[src/rtl/resultbuf_reader.sv]
// Result buffer with a per-entry valid bitmap. A rising edge on ARMINT walks every
// address in ascending order and streams each valid entry out once, then pulses DONE.
module resultbuf_reader #(
  parameter int DW = 32,
  parameter int AW = 4
) (
  input  logic          i_CLK,
  input  logic          i_RST_n,
  input  logic          i_RESULTBUF_EN,
  input  logic          i_RESULTBUF_WE,
  input  logic [DW-1:0] i_RESULTBUF_DATA,
  input  logic [AW-1:0] i_RESULTBUF_ADDR,
  input  logic          i_ARMINT,
  output logic          o_RD_VALID,
  input  logic          i_RD_READY,
  output logic [DW-1:0] o_RD_DATA,
  output logic [AW-1:0] o_RD_ADDR,
  output logic          o_BUSY,
  output logic          o_DONE,
  output logic          o_OVERRUN,
  output logic [1:0]    o_STATE
);

  localparam int DEPTH = 1 << AW;
  localparam logic [AW-1:0] LAST = AW'(DEPTH - 1);

  typedef enum logic [1:0] {IDLE, FETCH, PRESENT, DONE} state_t;

  // Read port: a word transfers on a rising edge where o_RD_VALID and i_RD_READY
  // are both 1; once raised, VALID, DATA and ADDR stay stable until that edge.

  state_t          state_q, state_d;
  logic [AW-1:0]   ptr_q, ptr_d;
  logic            armint_q;
  logic [DEPTH-1:0] valid_q;
  logic [DW-1:0]   mem [DEPTH];
  logic            rd_valid_q, rd_valid_d;
  logic [DW-1:0]   rd_data_q, rd_data_d;
  logic [AW-1:0]   rd_addr_q, rd_addr_d;
  logic            overrun_q, overrun_d;
  logic            clr_valid;
  logic            wr_req, wr_accept, wr_drop, rise;

  assign wr_req    = i_RESULTBUF_EN & i_RESULTBUF_WE;
  assign wr_accept = wr_req & (state_q == IDLE);
  assign wr_drop   = wr_req & (state_q != IDLE);
  assign rise      = i_ARMINT & ~armint_q;

  always_comb begin
    state_d    = state_q;
    ptr_d      = ptr_q;
    rd_valid_d = rd_valid_q;
    rd_data_d  = rd_data_q;
    rd_addr_d  = rd_addr_q;
    overrun_d  = overrun_q | wr_drop;
    clr_valid  = 1'b0;
    case (state_q)
      IDLE: begin
        if (rise) begin
          state_d   = FETCH;
          ptr_d     = '0;
          overrun_d = 1'b0;
        end
      end
      FETCH: begin
        if (valid_q[ptr_q]) begin
          rd_data_d  = mem[ptr_q];
          rd_addr_d  = ptr_q;
          rd_valid_d = 1'b1;
          state_d    = PRESENT;
        end else if (ptr_q == LAST) begin
          state_d = DONE;
        end else begin
          ptr_d = ptr_q + AW'(1);
        end
      end
      PRESENT: begin
        if (i_RD_READY) begin
          rd_valid_d = 1'b0;
          clr_valid  = 1'b1;
          if (ptr_q == LAST) begin
            state_d = DONE;
          end else begin
            ptr_d   = ptr_q + AW'(1);
            state_d = FETCH;
          end
        end
      end
      DONE: begin
        ptr_d   = '0;
        state_d = IDLE;
      end
      default: state_d = IDLE;
    endcase
  end

  always_ff @(posedge i_CLK or negedge i_RST_n) begin
    if (!i_RST_n) begin
      state_q    <= IDLE;
      ptr_q      <= '0;
      armint_q   <= 1'b0;
      valid_q    <= '0;
      rd_valid_q <= 1'b0;
      rd_data_q  <= '0;
      rd_addr_q  <= '0;
      overrun_q  <= 1'b0;
    end else begin
      state_q    <= state_d;
      ptr_q      <= ptr_d;
      armint_q   <= i_ARMINT;
      rd_valid_q <= rd_valid_d;
      rd_data_q  <= rd_data_d;
      rd_addr_q  <= rd_addr_d;
      overrun_q  <= overrun_d;
      if (wr_accept) valid_q[i_RESULTBUF_ADDR] <= 1'b1;
      if (clr_valid) valid_q[ptr_q] <= 1'b0;
    end
  end

  // Storage is not reset; stale words are hidden by the cleared bitmap.
  always_ff @(posedge i_CLK) begin
    if (wr_accept) mem[i_RESULTBUF_ADDR] <= i_RESULTBUF_DATA;
  end

  assign o_RD_VALID = rd_valid_q;
  assign o_RD_DATA  = rd_data_q;
  assign o_RD_ADDR  = rd_addr_q;
  assign o_BUSY     = (state_q != IDLE);
  assign o_DONE     = (state_q == DONE);
  assign o_OVERRUN  = overrun_q;
  assign o_STATE    = state_q;

endmodule

[config.mk]
export PLATFORM = asap7
export DESIGN_NAME = resultbuf_reader
export DESIGN_NICKNAME = d
export VERILOG_FILES = /design/src/rtl/resultbuf_reader.sv
export SDC_FILE = /design/constraint.sdc
export NUM_CORES = 1
export LEC_CHECK = 0
export BUFFER_PORTS_ARGS = -buffer_cell BUFx2_ASAP7_75t_R
export CAP_MARGIN = 20
export CORE_ASPECT_RATIO = 0.8
export CORE_MARGIN = 1.2
export CORE_UTILIZATION = 45
export CORNER = TC
export DETAILED_ROUTE_END_ITERATION = 10
export PLACE_DENSITY_LB_ADDON = 0.12
export SLEW_MARGIN = 5
export SYNTH_ARGS = -nofsm -noshare
export SYNTH_HDL_FRONTEND = slang
export SYNTH_SLANG_ARGS = --single-unit
[constraint.sdc]
# times in ps, capacitances in fF
create_clock -name i_CLK -period 305 [get_ports i_CLK]
set_input_delay 30.5 -clock i_CLK [delete_from_list [all_inputs] [get_ports i_CLK]]
set_output_delay 30.5 -clock i_CLK [all_outputs]
set_load 3 [all_outputs]
==> results of run 1 <==
-- routing by layer --
metal  track usage  vias up  share of wire
M7               0        -              0
M6               0        0              0
M5         0.01178        2          0.014
M4         0.03697      108           0.13
M3          0.2213     1950           0.43
M2          0.3281    16050           0.42
M1               -    10580              -
-- state kept, by name, indices dropped and copies added, names as in the netlist --
signal,cells
armint_q,1
o_STATE,2
valid_q,16
ptr_q,4
o_RD_VALID,1
o_RD_ADDR,4
o_OVERRUN,1
mem,512
o_RD_DATA,32
-- power breakdown --
group	switching [W]	internal [W]	leakage [nW]
registers	0.000595	0.00381	126
clock network	0.000803	0.000899	20.8
logic	0.00193	0.00243	262
-- logic make-up after synthesis --
kind of cell | synth area share
XOR/XNOR | 0.0004120
AO/OA/AOI/OAI | 0.2445
buffers and inverters | 0.09220
AND/OR/NAND/NOR | 0.2199
flip-flops | 0.4429
other | 0.0001124
-- final cells by class --
class,instances,area share
clock buffers,49,0.02984
clock inverters,8,0.001548
inverters,300,0.03061
multi-input cells,1942,0.4183
flip-flops and latches,573,0.3979
well taps,241,0.01622
tie cells,61,0.006157
repair buffers,410,0.09945
-- timing repair --
item                                    in CTS  in global routing
cloned                                      11                  3
pin swaps                                   14                 19
resized for setup                           51                 17
endpoints found under the hold margin      542                  1
hold buffers                               120                  1
endpoints found under the setup margin      40                 94
setup buffers                               14                  4
-- worst max path at each step --
stage	end	cells after the start	slack, ps
after CTS	o_RD_DATA[30]	10	-27
final	o_RD_DATA[6]	10	-37
after detailed placement	o_RD_DATA[28]	7	-27
after floorplan	ptr_q[0]	8	3
after global routing	o_RD_DATA[2]	9	-33
after global placement	o_RD_DATA[19]	7	-26
-- metrics by stage --
stage / hold WS, ps / total power [W] / TNS (ps)
floorplan: 9.337 / 0.007935 / 0
detailed placement: 38.82 / 0.008587 / -764.6
global placement: 38.39 / 0.008557 / -728.0
finish: 4.608 / 0.01047 / -955.1
CTS: 0.3377 / 0.01045 / -731.5
global route: 0.5107 / 0.01077 / -1184
-- tightest hold or removal path, stage by stage --
cell   delay [ps]
BUFx2          13
BUFx2          15
BUFx2          16
BUFx2          17
BUFx2          59
-- layout by cell type, fill, tap and decap left out, types with 2 or more instances in the layout --
cell type / Yosys / routed
AND2x2: 148 / 148
AND2x4: 3 / 3
AND3x1: 142 / 140
AND3x2: 0 / 2
AND5x1: 2 / 2
AND5x2: 2 / 2
AO21x1: 608 / 603
AO21x2: 1 / 6
AO32x1: 6 / 6
AOI21x1: 4 / 4
AOI22x1: 12 / 12
BUFx10: 0 / 9
BUFx12f: 5 / 17
BUFx16f: 0 / 30
BUFx2: 197 / 207
BUFx24: 0 / 5
BUFx3: 37 / 82
BUFx4f: 14 / 13
BUFx6f: 15 / 91
BUFx8: 0 / 5
DFFASRHQNx1: 61 / 61
DFFHQNx1: 512 / 512
INVx1: 297 / 294
INVx2: 3 / 5
INVx3: 0 / 5
INVx6: 0 / 2
NAND2x1: 279 / 275
NAND2x2: 0 / 4
NOR2x1: 290 / 290
OA211x2: 233 / 233
OA21x2: 71 / 71
OA33x2: 2 / 2
OAI21x1: 34 / 34
OR2x2: 32 / 32
OR3x1: 67 / 67
TIEHIx1: 1 / 61
==> flow_summary.json, run 1 <==
{
  "outcome": "complete, but fails checks",
  "violations": "negative setup slack",
  "drv_slew": 0,
  "synth-seq-cells": 573,
  "hp-class": "primary input to async pin",
  "crit_chain": "BUFx6f -> BUFx12f -> BUFx3 -> BUFx10 -> NAND2x1 -> OA211x2 -> OR3x1 -> AND3x1 -> AO21x1 -> OA21x2",
  "root_buffer": "BUFx8",
  "cap_violations": 0,
  "gr-total-overflow": 0,
  "yosys.area.top_type": "DFFHQNx1",
  "num_rows": 96,
  "dr.pass1.iters": 4,
  "cpPeakStageDelay_ps": 61,
  "synth_cell_type_count": 34,
  "cts_max_level": 1,
  "worst_slew_pin_slew_ps": 149.3,
  "port_buffers": 83,
  "ios": 84,
  "grt_use_total": 0.1217,
  "dp_cells": 3376,
  "antenna_left": 0,
  "grt_max_degree": 42,
  "first_global_vias": 24890,
  "fmax_mhz": 2923,
  "finalClockSkew_ps": 11.00,
  "required_ps": 390,
  "nFillCells": 4371,
  "final_cells": 3584,
  "initial_utilization": 0.4575,
  "avgRoutedWirePerCell_um": 2.948,
  "setup_slack_ps": -37.12,
  "grt_first_pass_wirelength_um": 15240,
  "nets": 3361,
  "final_hold_viol_count": 0,
  "rrSetupSlack_ps": -37,
  "synthMostInstantiatedCell": "AO21x1",
  "cp_data_arrival_time_ps": 427,
  "dp_hpwl_um": 6513,
  "end_kind": "flip-flop",
  "core_um2": 851.0,
  "r2r_cells": 10,
  "p_leak_nw": 408.7,
  "ys.flop_type": "DFFHQNx1",
  "drt_wl_total_um": 10570,
  "placed_area_um2": 404.1,
  "ys_warn_count": 1,
  "ys_top_cells_by_count": "AO21x1, DFFHQNx1, INVx1",
  "max-slew-margin-rel": 0.5334,
  "wl_m2_um": 4468,
  "clk_latency_ps": 105,
  "routabilityCongestion": 0.5688,
  "period_share": 1.122,
  "drive_gt1_frac": 0.2929,
  "fin_util": 0.5093,
  "dieArea_mm2": 0.001013,
  "synth.area.top_cells": "DFFHQNx1, AO21x1, OA211x2, NOR2x1, NAND2x1",
  "fin_area_um2": 433.4,
  "wl_m3_um": 4541,
  "multi_input_area_um2": 181.3,
  "criticalPathCategory": "flip-flop to flip-flop",
  "drc_errors": 0,
  "clk_pin_slew_ps": 21,
  "place_ws_ps": -26.72,
  "die_w_um": 35.29,
  "post-route-min-period_ps": 342.1,
  "max-vdd-ir-drop_uv": 10350,
  "syn_to_final_growth_pct": 11.32,
  "cp-startpoint": "ptr_q[1]",
  "grt_setup_unrepaired": "yes",
  "cts.sinks": 573,
  "fp.dieH_um": 28.71,
  "r2r-end": "o_RD_DATA[6]",
  "cp-start-kind": "flip-flop",
  "p_per_area_mw_per_mm2": 24150,
  "seqCellArea_um2": 172.4,
  "synthArstFlopShare": 0.1065,
  "cts_made_buffers": 31,
  "crit_path_top_delay_cell": "DFFASRHQNx1",
  "drtIter0Drc": 651,
  "cts_tree": "built",
  "diodes": 0,
  "worst-path-buf-inv": 4,
  "cpLargestDelayFamily": "buffers and inverters",
  "clock_path_buffers": 3,
  "setup_viol": 40,
  "synth_area_um2": 389.3,
  "m4WireLength_um": 1414,
  "synth_top_area_frac": 0.3835,
  "crit_fanout": 36,
  "ys_seq_area_frac": 0.4429,
  "via_per_inst": 8.003,
  "vias": 28680,
  "synthCells": 3084,
  "rr_startpoint": "ptr_q[1]",
  "post_synth.cell_area_avg_um2": 0.1262
}
(Power assumes the default switching activity.)
==> run 2, diff against run 1 <==
- CORE_UTILIZATION: 45 -> 42
- PLACE_DENSITY: not set -> 0.63
- PLACE_DENSITY_LB_ADDON: 0.12 -> not set
==> flow_summary.json, run 2 (synthesized netlist as in run 1, its figures left out) <==
{
  "largest_reg_flops": 512,
  "fmax_mhz": 2934,
  "max-vdd-ir-drop_uv": 8230,
  "dp_hpwl_um": 6220,
  "first_global_vias": 25070,
  "cts_tree": "built",
  "die_w_um": 36.44,
  "r2r-end": "o_RD_DATA[7]",
  "r2r_cells": 9,
  "nFillCells": 4478,
  "nets": 3377,
  "drv_slew": 0,
  "vias": 28630,
  "port_buffers": 83,
  "fin_util": 0.4760,
  "worst_slew_pin_slew_ps": 172.6,
  "crit_fanout": 12,
  "period_share": 1.117,
  "root_buffer": "BUFx8",
  "clk_latency_ps": 107,
  "post-route-min-period_ps": 340.8,
  "avgRoutedWirePerCell_um": 2.840,
  "routabilityCongestion": 0.5743,
  "outcome": "complete, but fails checks",
  "core_um2": 917.1,
  "clock_path_buffers": 3,
  "required_ps": 391,
  "hp-class": "primary input to flip-flop",
  "rrSetupSlack_ps": -36,
  "gr-total-overflow": 0,
  "syn_to_final_growth_pct": 12.12,
  "num_rows": 100,
  "antenna_left": 0,
  "grt_setup_unrepaired": "yes",
  "clk_pin_slew_ps": 20,
  "violations": "negative setup slack",
  "cts_max_level": 1,
  "cap_violations": 0,
  "drive_gt1_frac": 0.2968,
  "finalClockSkew_ps": 13.27,
  "final_common_cell": "AO21x1",
  "placed_area_um2": 404.2,
  "hold_slack_ps": 5.622,
  "layout_common_cells": "AO21x1, DFFHQNx1, INVx1",
  "cts.sinks": 573,
  "grt_first_pass_wirelength_um": 14810,
  "end_kind": "flip-flop",
  "p_leak_nw": 415.4,
  "cp-endpoint": "o_RD_DATA[7]",
  "fin_area_um2": 436.5,
  "setup_viol": 40,
  "rr_startpoint": "ptr_q[1]",
  "dr.pass1.iters": 4,
  "criticalPathCategory": "flip-flop to flip-flop",
  "final_hold_viol_count": 0,
  "cp_data_arrival_time_ps": 426,
  "place_ws_ps": -34.70,
  "cts_made_buffers": 30,
  "fp.dieH_um": 29.63,
  "grt_max_degree": 51,
  "drt_wl_total_um": 10250,
  "initial_utilization": 0.4245,
  "dieArea_mm2": 0.001080,
  "drtIter0Drc": 713,
  "cp-startpoint": "ptr_q[1]",
  "grt_use_total": 0.1100,
  "top_register": "mem",
  "setup_slack_ps": -35.78,
  "p_per_area_mw_per_mm2": 23880,
  "via_per_inst": 7.931,
  "tns_ps": -1203,
  "diodes": 0,
  "max-slew-margin-rel": 0.4606,
  "drc_errors": 0,
  "cp-start-kind": "flip-flop",
  "ios": 84
}
## run 2: layout make-up
| type | instances | area, µm² | share of cell area |
|---|---|---|---|
| clock buffers | 45 | 11.66 | 0.02672 |
| clock inverters | 11 | 0.8311 | 0.001904 |
| inverters | 300 | 13.30 | 0.03046 |
| multi-input cells | 1942 | 181.9 | 0.4167 |
| flip-flops and latches | 573 | 172.4 | 0.3950 |
| well taps | 251 | 7.319 | 0.01677 |
| tie cells | 61 | 2.668 | 0.006112 |
| repair buffers | 427 | 46.42 | 0.1063 |
## run 2: per-stage QoR
stage,cells,power [W]
4_1_cts,3588,0.01031
6_report,3610,0.01043
5_1_grt,3610,0.01073
2_1_floorplan,3144,0.007935
3_3_place_gp,3385,0.008530
3_5_place_dp,3385,0.008579
## run 2: where the power goes
part | internal, W | total (W) | switching [W] | leakage [nW]
combinational | 0.00250 | 0.00443 | 0.00193 | 271
sequential | 0.00381 | 0.00440 | 0.000590 | 126
clock | 0.000812 | 0.00160 | 0.000788 | 18.9
## run 2: worst min-delay path by stage
stage	cells after the start	to	slack [ps]	from
after global routing	5	mem[15][21]	0.2	i_RESULTBUF_DATA[21]
final	5	mem[15][21]	6	i_RESULTBUF_DATA[21]
after global placement	1	armint_q	40	i_ARMINT
after CTS	5	mem[15][0]	0.1	i_RESULTBUF_DATA[0]
after floorplan	0	armint_q	9	i_RST_n
after detailed placement	1	armint_q	40	i_ARMINT
## run 2: critical path: stages, from the launching register on
cell         delay, ps
DFFASRHQNx1         65
BUFx3               26
BUFx6f              20
NAND2x1              9
OA211x2             35
OA33x2              48
NAND3x2             31
BUFx6f              35
BUFx12f             24
OA21x2              22
## run 2: repair_timing
item / CTS / global route
hold endpoints to repair: 583 / 0
setup buffers: 11 / 11
endpoints found under the setup margin: 71 / 115
pin swaps: 12 / 15
hold buffers: 126 / 0
resized for setup: 62 / 55
gates cloned: 10 / 11
## run 2: layer usage
metal | global-route usage | part of all wire | vias to the layer above | wire length (µm)
M2 | 0.2817 | 0.40 | 15810 | 4071
M6 | 0 | 0.00059 | 2 | 6
M3 | 0.2168 | 0.46 | 2070 | 4716
M1 | - | - | 10610 | -
M4 | 0.02655 | 0.13 | 135 | 1299
M7 | 0 | 0.00020 | - | 2
M5 | 0.01126 | 0.015 | 6 | 155
